--- src/rtl/rl_fifo_pkg.sv ---
// Shared definitions for the RAM-backed FWFT FIFO: output-buffer depth and
// the width of the total-occupancy counter.
package rl_fifo_pkg;

  // Entries held in the registered output buffer behind the RAM.
  localparam int unsigned OBUF_DEPTH = 32'd2;

  // The occupancy counter must hold 0 .. 2**abits + OBUF_DEPTH.
  // 2**abits + 2 is always below 2**(abits+2), so abits+2 bits suffice.
  function automatic int unsigned calc_cnt_bits(input int unsigned abits);
    return abits + 32'd2;
  endfunction

endpackage

--- src/rtl/rl_fifo_obuf2.sv ---
// Two-entry registered output buffer. Absorbs RAM read returns so the
// consumer sees a valid/ready stream whose head is always in a flop.
module rl_fifo_obuf2
  import rl_fifo_pkg::*;
#(
  parameter int DBITS = 32
) (
  input  logic             clk,
  input  logic             rstn,
  input  logic             clr,
  input  logic             load,
  input  logic [DBITS-1:0] load_data,
  input  logic             pop,
  output logic [1:0]       buf_cnt,
  output logic [DBITS-1:0] m_data,
  output logic             m_valid
);

  localparam logic [1:0] FULL_CNT = 2'(OBUF_DEPTH);

  logic [1:0]       cnt_r, cnt_nxt_s;
  logic [DBITS-1:0] head_r, head_nxt_s;
  logic [DBITS-1:0] tail_r, tail_nxt_s;
  logic             m_valid_r;
  logic             pop_s;

  assign pop_s = pop & (cnt_r != 2'd0);

  // Next-state of the buffer: head always holds the oldest entry.
  always_comb begin
    cnt_nxt_s  = cnt_r;
    head_nxt_s = head_r;
    tail_nxt_s = tail_r;
    if (clr) begin
      cnt_nxt_s = 2'd0;
    end else begin
      case ({load, pop_s})
        2'b10: begin
          if (cnt_r == 2'd0) begin
            head_nxt_s = load_data;
            cnt_nxt_s  = 2'd1;
          end else if (cnt_r != FULL_CNT) begin
            tail_nxt_s = load_data;
            cnt_nxt_s  = FULL_CNT;
          end else begin
            // Read issue never lets a return land on a full buffer.
            cnt_nxt_s = cnt_r;
          end
        end
        2'b01: begin
          head_nxt_s = tail_r;
          cnt_nxt_s  = cnt_r - 2'd1;
        end
        2'b11: begin
          if (cnt_r == 2'd1) begin
            head_nxt_s = load_data;
          end else begin
            head_nxt_s = tail_r;
            tail_nxt_s = load_data;
          end
        end
        default: begin
          cnt_nxt_s = cnt_r;
        end
      endcase
    end
  end

  // Buffer registers; m_valid is registered from the next count.
  always_ff @(posedge clk or negedge rstn) begin
    if (!rstn) begin
      cnt_r     <= 2'd0;
      head_r    <= {DBITS{1'b0}};
      tail_r    <= {DBITS{1'b0}};
      m_valid_r <= 1'b0;
    end else begin
      cnt_r     <= cnt_nxt_s;
      head_r    <= head_nxt_s;
      tail_r    <= tail_nxt_s;
      m_valid_r <= (cnt_nxt_s != 2'd0);
    end
  end

  assign buf_cnt = cnt_r;
  assign m_data  = head_r;
  assign m_valid = m_valid_r;

endmodule

--- src/rtl/rl_ram_1r1w.sv ---
// Technology-independent 1R1W RAM: byte-enabled synchronous write,
// synchronous read with one cycle of latency. Contents are not reset.
module rl_ram_1r1w #(
  parameter int ABITS = 4,
  parameter int DBITS = 32,
  localparam int BEBITS = (DBITS + 7) / 8
) (
  input  logic              clk,
  input  logic              we,
  input  logic [ABITS-1:0]  waddr,
  input  logic [DBITS-1:0]  din,
  input  logic [BEBITS-1:0] be,
  input  logic              re,
  input  logic [ABITS-1:0]  raddr,
  output logic [DBITS-1:0]  dout
);

  logic [DBITS-1:0] mem_r [2**ABITS];
  logic [DBITS-1:0] bit_en_s;

  // Expand byte enables to a per-bit write mask.
  for (genvar gi = 0; gi < DBITS; gi++) begin : g_bit_en
    assign bit_en_s[gi] = be[gi/8];
  end

  // Write port: update only the enabled bits of the addressed word.
  always_ff @(posedge clk) begin
    if (we) begin
      for (int i = 0; i < DBITS; i++) begin
        if (bit_en_s[i]) begin
          mem_r[waddr][i] <= din[i];
        end
      end
    end
  end

  // Read port: registered data, valid the cycle after re.
  always_ff @(posedge clk) begin
    if (re) begin
      dout <= mem_r[raddr];
    end
  end

endmodule

--- src/rtl/rl_ram_1r1w_fifo.sv ---
// First-word-fall-through FIFO backed by a 1R1W RAM. The RAM's one-cycle
// read latency is hidden by a two-entry output buffer, giving a capacity of
// DEPTH+2 and one push plus one pop per cycle.
module rl_ram_1r1w_fifo
  import rl_fifo_pkg::*;
#(
  parameter int ABITS     = 4,
  parameter int DBITS     = 32,
  parameter int AFULL_LVL = 2**ABITS - 2,
  localparam int CNT_BITS = calc_cnt_bits(ABITS)
) (
  input  logic                clk,
  input  logic                rstn,
  input  logic                clr,
  input  logic [DBITS-1:0]    s_data,
  input  logic                s_valid,
  output logic                s_ready,
  output logic [DBITS-1:0]    m_data,
  output logic                m_valid,
  input  logic                m_ready,
  output logic [CNT_BITS-1:0] count,
  output logic                almost_full
);

  localparam int BEBITS = (DBITS + 7) / 8;
  localparam logic [ABITS:0] DEPTH_CNT = {1'b1, {ABITS{1'b0}}};

  logic [ABITS-1:0]    wr_ptr_r, rd_ptr_r;
  logic [ABITS:0]      ram_cnt_r;
  logic                inflight_r;
  logic                almost_full_r;
  logic                push_s, pop_s, rd_issue_s;
  logic                ram_re_s;
  logic [1:0]          buf_cnt_s;
  logic [2:0]          buf_occ_s;
  logic [DBITS-1:0]    ram_dout_s;
  logic [CNT_BITS-1:0] count_s, count_nxt_s;

  // Flow control depends on registered state only, never on m_ready.
  assign s_ready    = (ram_cnt_r != DEPTH_CNT);
  assign push_s     = s_valid & s_ready & ~clr;
  assign pop_s      = m_valid & m_ready & ~clr;
  // Buffer slots that will be taken once the pending return lands.
  assign buf_occ_s  = {1'b0, buf_cnt_s} + {2'b00, inflight_r} - {2'b00, pop_s};
  assign rd_issue_s = (ram_cnt_r != {(ABITS+1){1'b0}}) & (buf_occ_s < 3'd2) & ~clr;
  assign ram_re_s   = rd_issue_s;

  assign count_s = CNT_BITS'(ram_cnt_r) + CNT_BITS'(inflight_r) + CNT_BITS'(buf_cnt_s);
  assign count   = count_s;

  // Occupancy after this edge, used to register almost_full.
  always_comb begin
    if (clr) begin
      count_nxt_s = {CNT_BITS{1'b0}};
    end else begin
      count_nxt_s = count_s + CNT_BITS'(push_s) - CNT_BITS'(pop_s);
    end
  end

  // RAM pointers, RAM occupancy and the read-in-flight flag.
  always_ff @(posedge clk or negedge rstn) begin
    if (!rstn) begin
      wr_ptr_r   <= {ABITS{1'b0}};
      rd_ptr_r   <= {ABITS{1'b0}};
      ram_cnt_r  <= {(ABITS+1){1'b0}};
      inflight_r <= 1'b0;
    end else if (clr) begin
      wr_ptr_r   <= {ABITS{1'b0}};
      rd_ptr_r   <= {ABITS{1'b0}};
      ram_cnt_r  <= {(ABITS+1){1'b0}};
      inflight_r <= 1'b0;
    end else begin
      if (push_s) begin
        wr_ptr_r <= wr_ptr_r + {{(ABITS-1){1'b0}}, 1'b1};
      end
      if (rd_issue_s) begin
        rd_ptr_r <= rd_ptr_r + {{(ABITS-1){1'b0}}, 1'b1};
      end
      inflight_r <= rd_issue_s;
      case ({push_s, rd_issue_s})
        2'b10:   ram_cnt_r <= ram_cnt_r + {{ABITS{1'b0}}, 1'b1};
        2'b01:   ram_cnt_r <= ram_cnt_r - {{ABITS{1'b0}}, 1'b1};
        default: ram_cnt_r <= ram_cnt_r;
      endcase
    end
  end

  // almost_full tracks the occupancy that will hold after this edge.
  always_ff @(posedge clk or negedge rstn) begin
    if (!rstn) begin
      almost_full_r <= 1'b0;
    end else begin
      almost_full_r <= (count_nxt_s >= CNT_BITS'(AFULL_LVL));
    end
  end

  assign almost_full = almost_full_r;

  rl_ram_1r1w #(
    .ABITS (ABITS),
    .DBITS (DBITS)
  ) u_ram (
    .clk   (clk),
    .we    (push_s),
    .waddr (wr_ptr_r),
    .din   (s_data),
    .be    ({BEBITS{1'b1}}),
    .re    (ram_re_s),
    .raddr (rd_ptr_r),
    .dout  (ram_dout_s)
  );

  rl_fifo_obuf2 #(
    .DBITS (DBITS)
  ) u_obuf (
    .clk       (clk),
    .rstn      (rstn),
    .clr       (clr),
    .load      (inflight_r),
    .load_data (ram_dout_s),
    .pop       (pop_s),
    .buf_cnt   (buf_cnt_s),
    .m_data    (m_data),
    .m_valid   (m_valid)
  );

endmodule

--- config.mk ---
export PLATFORM = asap7
export DESIGN_NAME = rl_ram_1r1w_fifo
export DESIGN_NICKNAME = d
export VERILOG_FILES = /design/src/rtl/rl_fifo_pkg.sv /design/src/rtl/rl_fifo_obuf2.sv /design/src/rtl/rl_ram_1r1w.sv /design/src/rtl/rl_ram_1r1w_fifo.sv
export SDC_FILE = /design/constraint.sdc
export NUM_CORES = 1
export LEC_CHECK = 0
export ABC_AREA = 1
export BUFFER_PORTS_ARGS = -buffer_cell BUFx2_ASAP7_75t_R
export CORE_AREA = 0.5 0.5 28 28.2
export CORNER = BC
export CTS_CLUSTER_DIAMETER = 40
export CTS_CLUSTER_SIZE = 12
export DETAILED_ROUTE_END_ITERATION = 12
export DIE_AREA = 0 0 28.5 28.7
export PLACE_DENSITY = 0.77
export SYNTH_ARGS = -nofsm -noshare
export SYNTH_HDL_FRONTEND = slang
export SYNTH_SLANG_ARGS = --single-unit
--- constraint.sdc ---
# times in ps, capacitances in fF
create_clock -name clk -period 300 [get_ports clk]
set_input_delay 60 -clock clk [delete_from_list [all_inputs] [get_ports clk]]
set_output_delay 60 -clock clk [all_outputs]
set_load 2 [all_outputs]
### After elaboration in Yosys (flattened, before gate mapping)

Memories as Yosys holds them, arrays and structs flattened. A register that Yosys moved wholly into a read port is not among the register bits.
Index checks and enable logic that the tools add are counted.

| storage, ports and cells | value |
|---|---|
| logic and storage cells | 75 |
| RAM bits | 512 |
| bits of input ports | 37 |
| bits in registers | 82 |
| memories kept | 1 |
| output and inout bits | 41 |

| cells by class | value |
|---|---|
| add/subtract/negate cells | 11 |
| eq/ne operators | 12 |
| order comparisons | 2 |
| mux-type cells | 21 |
| reduce and logical (&&, ||, !) cells | 11 |
| bitwise logic cells | 8 |

Memory list:

| memory | depth | bits a word | rd ports | clocked after Yosys merged registers in | wr ports | line | RTL |
|---|---|---|---|---|---|---|---|
| u_ram.mem_r | 16 | 32 | 1 | 1 | 1 | rl_ram_1r1w.sv:18 | `logic [DBITS-1:0] mem_r [2**ABITS];` |

Operators with widths:

| operator | count |
|---|---|
| $mux W32 | 5 |
| $pmux W32 S3 | 1 |
| $pmux W32 S2 | 1 |
| $mux W4 | 4 |
| $pmux W5 S2 | 1 |
| $reduce_bool A2 Y1 | 5 |
| $add A4 B1 Y4 const B | 2 |
| $and A1 B1 Y1 | 7 |
| $add A5 B1 Y6 | 1 |
| $add A6 B1 Y6 | 1 |
| $add A6 B2 Y6 | 1 |
| $eq A2 B1 Y1 const B | 3 |
| $eq A2 B2 Y1 const B | 3 |
| $ge A6 B4 Y1 const B | 1 |
| $mux W2 | 3 |
| $mux W6 | 1 |
| $ne A2 B2 Y1 const B | 3 |
| $reduce_bool A3 Y1 | 2 |
| $sub A6 B1 Y6 | 1 |
| $add A5 B1 Y5 const B | 1 |
| $mux W5 | 1 |
| $ne A5 B5 Y1 const B | 1 |
| $reduce_and A5 Y1 | 1 |
| $reduce_bool A5 Y1 | 1 |
| 11 further kinds | 14 |

### Logic depth before layout (Yosys ltp)

Gate-level depths: netlist of run 1.

| logic depth | value |
|---|---|
| depth in word-level cells | 9 |
| mapped depth | 14 |
| mapped depth without buffers | 13 |

### By module

Synthesis of run 1 repeated with hierarchy kept, for this count alone.

| unflattened totals | value |
|---|---|
| cells, all modules | 3758 |
| area, all modules | 481.082 um^2 |

By module, submodules not included:

| module | seq. area each (um^2) | instances | area an instance (um^2) | cells an instance |
|---|---|---|---|---|
| rl_ram_1r1w | 158.630 | 1 | 405.543 | 3217 |
| rl_fifo_obuf2 | 25.398 | 1 | 55.652 | 383 |
| rl_ram_1r1w_fifo | 5.686 | 1 | 19.887 | 158 |

### Least setup slack after synthesis of run 1

Ideal clock, no wire load.

| path | value |
|---|---|
| path kind | register to register |
| start point | reg u_obuf.cnt_r[0], in the netlist u_obuf.buf_cnt[0] |
| end point | reg almost_full_r, in the netlist almost_full |
| arrival time | 320.6 ps |
| stages on the path, launching flop included | 12 |
| setup time | 15.1 ps |
| period minus slack after synthesis | 335.8 ps |
| buffers on the path | 0 |
| data required time | 284.9 ps |
| path slack | -35.8 ps |
| cells stage by stage | DFFASRHQNx1 INVx1 FAx1 INVx1 FAx1 INVx1 XOR2x2 NOR2x1 OR2x2 AO21x1 OA21x2 AOI21x1 |

| between the ends | value |
|---|---|
| cells in the longest elaborated chain, start to end | 5 |

RTL lines:

| element | line | RTL |
|---|---|---|
| from (decl) | rl_fifo_obuf2.sv:21 | `logic [1:0] cnt_r, cnt_nxt_s;` |
| from (signal assigned) | rl_fifo_obuf2.sv:77 | `cnt_r <= cnt_nxt_s;` |
| $add A6 B2 Y6 | rl_ram_1r1w_fifo.sv:48 | `assign count_s = CNT_BITS'(ram_cnt_r) + CNT_BITS'(inflight_r) + CNT_BITS'(buf_cnt_s);` |
| named net count[1] | rl_ram_1r1w_fifo.sv:21 | `output logic [CNT_BITS-1:0] count,` |
| $add A6 B1 Y6 | rl_ram_1r1w_fifo.sv:56 | `count_nxt_s = count_s + CNT_BITS'(push_s) - CNT_BITS'(pop_s);` |
| $sub A6 B1 Y6 | rl_ram_1r1w_fifo.sv:56 |  |
| $mux W6 | rl_ram_1r1w_fifo.sv:53 | `if (clr) begin` |
| $ge A6 B4 Y1 | rl_ram_1r1w_fifo.sv:93 | `almost_full_r <= (count_nxt_s >= CNT_BITS'(AFULL_LVL));` |
| to (signal assigned) | rl_ram_1r1w_fifo.sv:93 |  |
| to (decl) | rl_ram_1r1w_fifo.sv:31 | `logic almost_full_r;` |

The timed path passes the listed nets, and every way through them passes these cells.
A chain may end at the register's enable or synchronous reset.

### Worst setup path after layout of run 1

| path | value |
|---|---|
| start point | reg inflight_r |
| end point | out count[4] |

| between the ends | value |
|---|---|
| cells in the longest elaborated chain, start to end | 2 |

RTL lines:

| element | line | RTL |
|---|---|---|
| from (decl) | rl_ram_1r1w_fifo.sv:30 | `logic inflight_r;` |
| from (signal assigned) | rl_ram_1r1w_fifo.sv:79 | `inflight_r <= rd_issue_s;` |
| $add A5 B1 Y6 | rl_ram_1r1w_fifo.sv:48 |  |
| $add A6 B2 Y6 | rl_ram_1r1w_fifo.sv:48 |  |
| to (decl) | rl_ram_1r1w_fifo.sv:21 |  |

No other way between the ends.

==> results.py, run 1 <==
metrics = {
    "route": {
        "dr_wl_m4_um": 1210,
        "first_pass_iters": 5,
        "drtAntennaViolNets": 0,
        "topRoutingLayerUsed": "M5",
        "drtIter0Drc": 681,
        "viasPerCell": 7.89,
        "wl_m3_um": 4390,
        "drt-m2-wl_um": 3390,
        "wirelength_um": 9170,
        "drc": 0,
        "wl_per_cell_um": 2.55,
        "num_vias": 28392,
    },
    "sta": {
        "finalSetupTns_ps": -93.3,
        "finalCritPeriodShare_pct": 107,
        "fmax_mhz": 3110,
        "finalMaxSlewViolations": 0,
        "worstMarginPinSlew_ps": 218,
        "rsz0062_at_grt": "yes",
        "fin_crit_ps": 322,
        "hold_ws_ps": 5.69,
        "finalSetupViolations": 14,
        "hold_viol": 0,
        "slew_headroom_pct": 31.9,
        "skew_ps": 12.0,
        "setup_slack_ps": -21.5,
    },
    "place": {
        "dp_hpwl_um": 5620,
        "dp_slack_ps": -19.9,
        "gp_congestion": 0.555,
        "port_buffers": 77,
        "placed_area_um2": 427,
        "place_inst": 3478,
    },
    "logic_synthesis": {
        "seq_area_frac_synth_pct": 45.4,
        "synth_area_um2": 418,
        "synth_top_cell_by_area": "DFFHQNx1",
        "synth-seq-cells": 626,
        "ys.flop_type": "DFFHQNx1",
        "yosysMostFrequentCell": "DFFHQNx1",
        "ys.warnings.count": 1,
        "synthArstFlopShare_pct": 13.1,
        "synth_commonest_cells": "DFFHQNx1 (544), AO21x1 (492), OA21x2 (475), INVx1 (411), NAND2x1 (328)",
        "synthTopCellsByArea": "DFFHQNx1 (38%), OA21x2 (12%), AO21x1 (10%)",
        "synth.distinct_cells": 33,
        "synth_top_area_share_pct": 37.9,
        "syn_avg_cell_area_um2": 0.130,
        "syn-instance-count": 3212,
    },
    "run_status": {
        "status": "finished with violations",
        "violations": "setup timing",
    },
    "setup_path": {
        "slowest_stage": "DFFASRHQNx1",
        "critPathKind": "register to primary output",
        "cp_cell_sequence": "INVx2 -> FAx1 -> INVx1 -> FAx1 -> OR3x1 -> AND2x2 -> NOR2x1 -> BUFx3",
        "cp_top_family": "simple AND/OR/NAND/NOR gates",
        "critPathBufInv": 3,
        "path_common_cell": "FAx1",
        "end_kind": "primary output",
        "cp.arrival_ps": 262,
        "worstSetupStartpointType": "register",
        "critical_path.max_fanout": 3,
        "cp_num_cells": 8,
        "r2r_cells": 13,
        "cp.required_ps": 240,
        "max_stage_delay_ps": 45,
    },
    "die": {
        "die_area_um2": 818,
        "die_h_um": 28.7,
        "ios": 78,
        "coreArea_um2": 755,
        "start_util_pct": 55.4,
        "fp.dieW_um": 28.5,
        "rows": 102,
    },
    "global_route": {
        "grt_pass1_wl_um": 13900,
        "grt_util_all_layers_pct": 13.1,
        "grt_max_degree": 93,
        "grt_pass1_vias": 25642,
        "overflow": 0,
    },
    "pwr": {
        "powerDensity_nw_per_um2": 23600,
        "p_leak_nw": 305,
        "peakVddDrop_uv": 15800,
    },
    "clock_tree": {
        "cts_made_buffers": 58,
        "root_buffer": "BUFx8",
        "cts.clk_slew.worst_paths_ps": 10,
        "cts_buffer_depth": 3,
        "tritoncts": "built",
        "cts_sinks": 626,
        "htreeDepth": 2,
        "insertion_delay_ps": 83,
    },
    "finish": {
        "areaGrowthSynthToFinish_pct": 8.28,
        "drive_gt1_share_pct": 25.4,
        "stdcell_area_um2": 453,
        "finalNonFillerCells": 3597,
        "antenna_cells": 0,
        "fin_nets": 3369,
    },
    "run": {
        "cap_violations": 0,
    },
    "min_path": {
        "hold_class": "input pin to register",
        "hold_path_depth": 2,
    },
}
==> kinds of logic after synthesis <==
family	after synthesis	share of synthesized area, %
AO/OA/AOI/OAI	1209	30.0
AND/OR/NAND/NOR	694	14.9
buffers and inverters	669	9.25
flip-flops	626	45.4
XOR/XNOR	8	0.307
adder cells (fa/ha/maj)	5	0.244
other	1	0.0105
==> flip-flops by register name, summed over array words and instances, names as in the netlist <==
signal / cells
almost_full: 1
inflight_r: 1
ram_cnt_r: 5
rd_ptr_r: 4
u_obuf.buf_cnt: 2
u_obuf.m_data: 32
u_obuf.m_valid: 1
u_obuf.tail_r: 32
u_ram.dout: 32
u_ram.mem_r: 512
wr_ptr_r: 4
==> metrics by stage <==
stage,power [mW],util [%]
6_report,10.7,59.9
5_1_grt,10.9,59.9
4_1_cts,10.6,59.3
3_5_place_dp,7.63,56.6
3_3_place_gp,7.59,56.6
2_1_floorplan,7.13,-
==> cells in the final DEF, fill, tap and decap left out, types with 5 or more instances in the layout <==
cell         instances
AND3x1              45
DFFASRHQNx1         82
DFFHQNx1           544
BUFx2               94
OA211x2             13
BUFx6f              46
BUFx16f             54
AO21x1             492
AO221x1             97
TIEHIx1             82
XOR2x2               5
NAND2x1            320
BUFx3               85
OAI21x1             34
NOR2x2               5
INVx2                7
BUFx8                7
AND2x2               7
NAND2x2             27
NOR2x1             282
BUFx12f              7
INVx1              404
FAx1                 5
OA21x2             475
AOI22x1             49
AOI221x1             8
AOI211x1            10
AOI21x1             29
==> metal layers <==
metal  vias up  GRT usage (%)
M1       10664              -
M4         144           2.96
M3        2049           26.5
M5           0           1.94
M6           0              0
M7           -              0
M2       15535           32.4
==> cell type report <==
cell class              instances  area, um2
fillers                      3627        303
multi-input cells            1918        191
flip-flops and latches        626        190
repair buffers                229       23.5
clock buffers                  70       18.7
inverters                     412       18.2
well taps                     256       7.46
tie cells                      82       3.59
clock inverters                 4      0.816
==> power by group <==
group / internal, mW / switching [mW]
clock network: 1.78 / 1.24
logic: 1.62 / 1.65
registers: 4.00 / 0.373
==> what timing repair did <==
action                                  CTS  global route
hold buffers                             10             0
resized for setup                         5            41
endpoints found under the setup margin    6           216
hold endpoints to repair                 48             0
setup buffers                             7            23
pin swaps                                 6            19
gates cloned                              0             5
==> final timing paths <==
path,start,end,slack [ps]
hold reg to reg,u_ram.dout[4],u_ram.dout[4],36
setup reg to reg,ram_cnt_r[0],u_ram.mem_r[3][31],-10
min in group asynchronous,rstn,u_obuf.m_data[10],6
hold / removal,s_data[5],u_ram.mem_r[7][5],6
max in group asynchronous,rstn,rd_ptr_r[2],251
setup / recovery,inflight_r,count[4],-22
Power figures use the tool's default switching activity.
==> run 2: changes to the inputs <==
Settings changed: CAP_MARGIN from default to 20, CELL_PAD_IN_SITES_DETAIL_PLACEMENT from default to 1, CELL_PAD_IN_SITES_GLOBAL_PLACEMENT from default to 1, CORE_AREA 0.5 0.5 28 28.2 to 0.5 0.5 30.8 31, DIE_AREA 0 0 28.5 28.7 to 0 0 31.3 31.5, PLACE_DENSITY 0.77 to 0.78.
==> results.py, run 2 (same netlist as run 1, synthesis figures left out) <==
metrics = {
    "global_route": {
        "grt_max_degree": 93,
        "grt_util_all_layers_pct": 12.2,
        "grt_pass1_vias": 26849,
        "overflow": 0,
        "grt_pass1_wl_um": 15300,
    },
    "finish": {
        "final_cell_mix": "DFFHQNx1 (544), AO21x1 (492), OA21x2 (475)",
        "areaGrowthSynthToFinish_pct": 8.09,
        "largest_reg_flops": 512,
        "final_core_utilization_pct": 49.4,
        "layout_commonest_cell": "DFFHQNx1",
        "finalNonFillerCells": 3628,
        "regMostFlops": "u_ram.mem_r",
        "fin_nets": 3377,
        "antenna_cells": 0,
        "drive_gt1_share_pct": 25.4,
    },
    "route": {
        "viasPerCell": 7.86,
        "num_vias": 28517,
        "drt-m2-wl_um": 4040,
        "first_pass_iters": 6,
        "dr_wl_m4_um": 934,
        "wl_m3_um": 5010,
        "topRoutingLayerUsed": "M5",
        "drtIter0Drc": 689,
        "drc": 0,
        "wl_per_cell_um": 2.80,
        "drtAntennaViolNets": 0,
        "wirelength_um": 10100,
    },
    "die": {
        "start_util_pct": 45.7,
        "coreArea_um2": 914,
        "die_area_um2": 986,
        "rows": 112,
        "ios": 78,
        "fp.dieW_um": 31.3,
        "die_h_um": 31.5,
    },
    "clock_tree": {
        "cts.clk_slew.worst_paths_ps": 10,
        "root_buffer": "BUFx8",
        "insertion_delay_ps": 82,
        "cts_buffer_depth": 3,
        "tritoncts": "built",
        "cts_made_buffers": 58,
        "htreeDepth": 2,
        "cts_sinks": 626,
    },
    "setup_path": {
        "cp.arrival_ps": 264,
        "worstSetupStartpointType": "register",
        "r2r_start": "ram_cnt_r[1]",
        "critPathKind": "register to primary output",
        "end_kind": "primary output",
        "critical_path.max_fanout": 3,
        "cp.required_ps": 240,
        "startpoint": "u_obuf.buf_cnt[0]",
    },
    "run_status": {
        "status": "finished with violations",
        "violations": "setup timing",
    },
    "sta": {
        "finalCritPeriodShare_pct": 108,
        "fmax_mhz": 3090,
        "setup_slack_ps": -23.9,
        "finalSetupViolations": 5,
        "hold_viol": 0,
        "rsz0062_at_grt": "yes",
        "slew_headroom_pct": 57.2,
        "worstMarginPinSlew_ps": 137,
        "skew_ps": 10.6,
        "finalSetupTns_ps": -86.0,
        "finalMaxSlewViolations": 0,
        "fin_crit_ps": 324,
    },
    "place": {
        "place_inst": 3522,
        "gp_congestion": 0.558,
        "dp_slack_ps": -27.1,
        "dp_hpwl_um": 6600,
        "port_buffers": 77,
    },
    "pwr": {
        "swShare_pct": 31.0,
        "seqPwrFrac_pct": 40.9,
        "p_int_mw": 7.40,
        "powerDensity_nw_per_um2": 23700,
        "peakVddDrop_uv": 10800,
        "clock_power_share_pct": 28.4,
        "p_total_mw": 10.7,
        "power.switching_mw": 3.32,
        "combPwrFrac_pct": 30.7,
        "p_leak_nw": 302,
    },
    "min_path": {
        "hold_class": "input pin to async pin",
    },
    "run": {
        "cap_violations": 0,
    },
}
-- run 2: cell count changes in the layout (fill, tap and decap cells not counted), moves of 5 or more --
cell     change
BUFx3       +20
NAND2x2      -7
BUFx12f      -6
NAND2x1      +5
-- run 2: timing repair --
item | 4_1_cts | 5_1_grt
hold endpoints to repair | 58 | 0
hold buffers | 12 | 0
pin swaps | 6 | 9
cloned | 0 | 2
gates resized for setup | 4 | 8
setup endpoints to repair | 6 | 64
setup buffers | 6 | 14
-- run 2: final timing paths --
path,depth (start not counted),to,slack (ps)
setup / recovery,8,count[4],-24
hold / removal,3,u_obuf.m_data[31],5
setup reg to reg,11,u_ram.mem_r[9][13],3
hold reg to reg,1,u_ram.dout[24],36
max in group asynchronous,3,ram_cnt_r[0],257
min in group clk,2,u_ram.mem_r[4][10],7
-- run 2: worst max-delay path, cell delays in order (launching register included) --
cell,delay (ps)
DFFASRHQNx1,47
INVx2,13
FAx1,15
INVx1,14
FAx1,18
OR3x1,30
AND2x2,20
NOR2x1,9
BUFx3,15
-- run 2: cell type report --
type                            instances  area (um2)
Clock inverter                          3       0.729
Inverter                              412        18.1
Tie cell                               82        3.59
Multi-Input combinational cell       1916         190
Tap cell                              281        8.19
Sequential cell                       626         190
Fill cell                            5836         462
Clock buffer                           69        18.9
Timing Repair Buffer                  239        22.5
-- run 2: power groups by stage --
stage          Combinational, mW  Sequential, mW  Clock (mW)
2_1_floorplan               2.75            4.38           0
3_3_place_gp                3.19            4.46           0
3_5_place_dp                3.24            4.47           0
4_1_cts                     3.28            4.38        3.06
5_1_grt                     3.43            4.40        3.16
6_report                    3.30            4.38        3.05
-- run 2: stage by stage --
step | area, um2 | hold slack [ps]
after CTS | 450 | 0.364
after global routing | 452 | 2.24
after global placement | 429 | 35.9
after floorplan | 422 | 34.0
after detailed placement | 429 | 35.6
final | 452 | 5.02
-- run 2: layer usage --
metal / vias up / GRT usage [%]
M4: 129 / 2.30
M3: 1418 / 25.5
M1: 10676 / -
M2: 16294 / 30.2
M6: 0 / 0
M7: - / 0
M5: 0 / 1.47
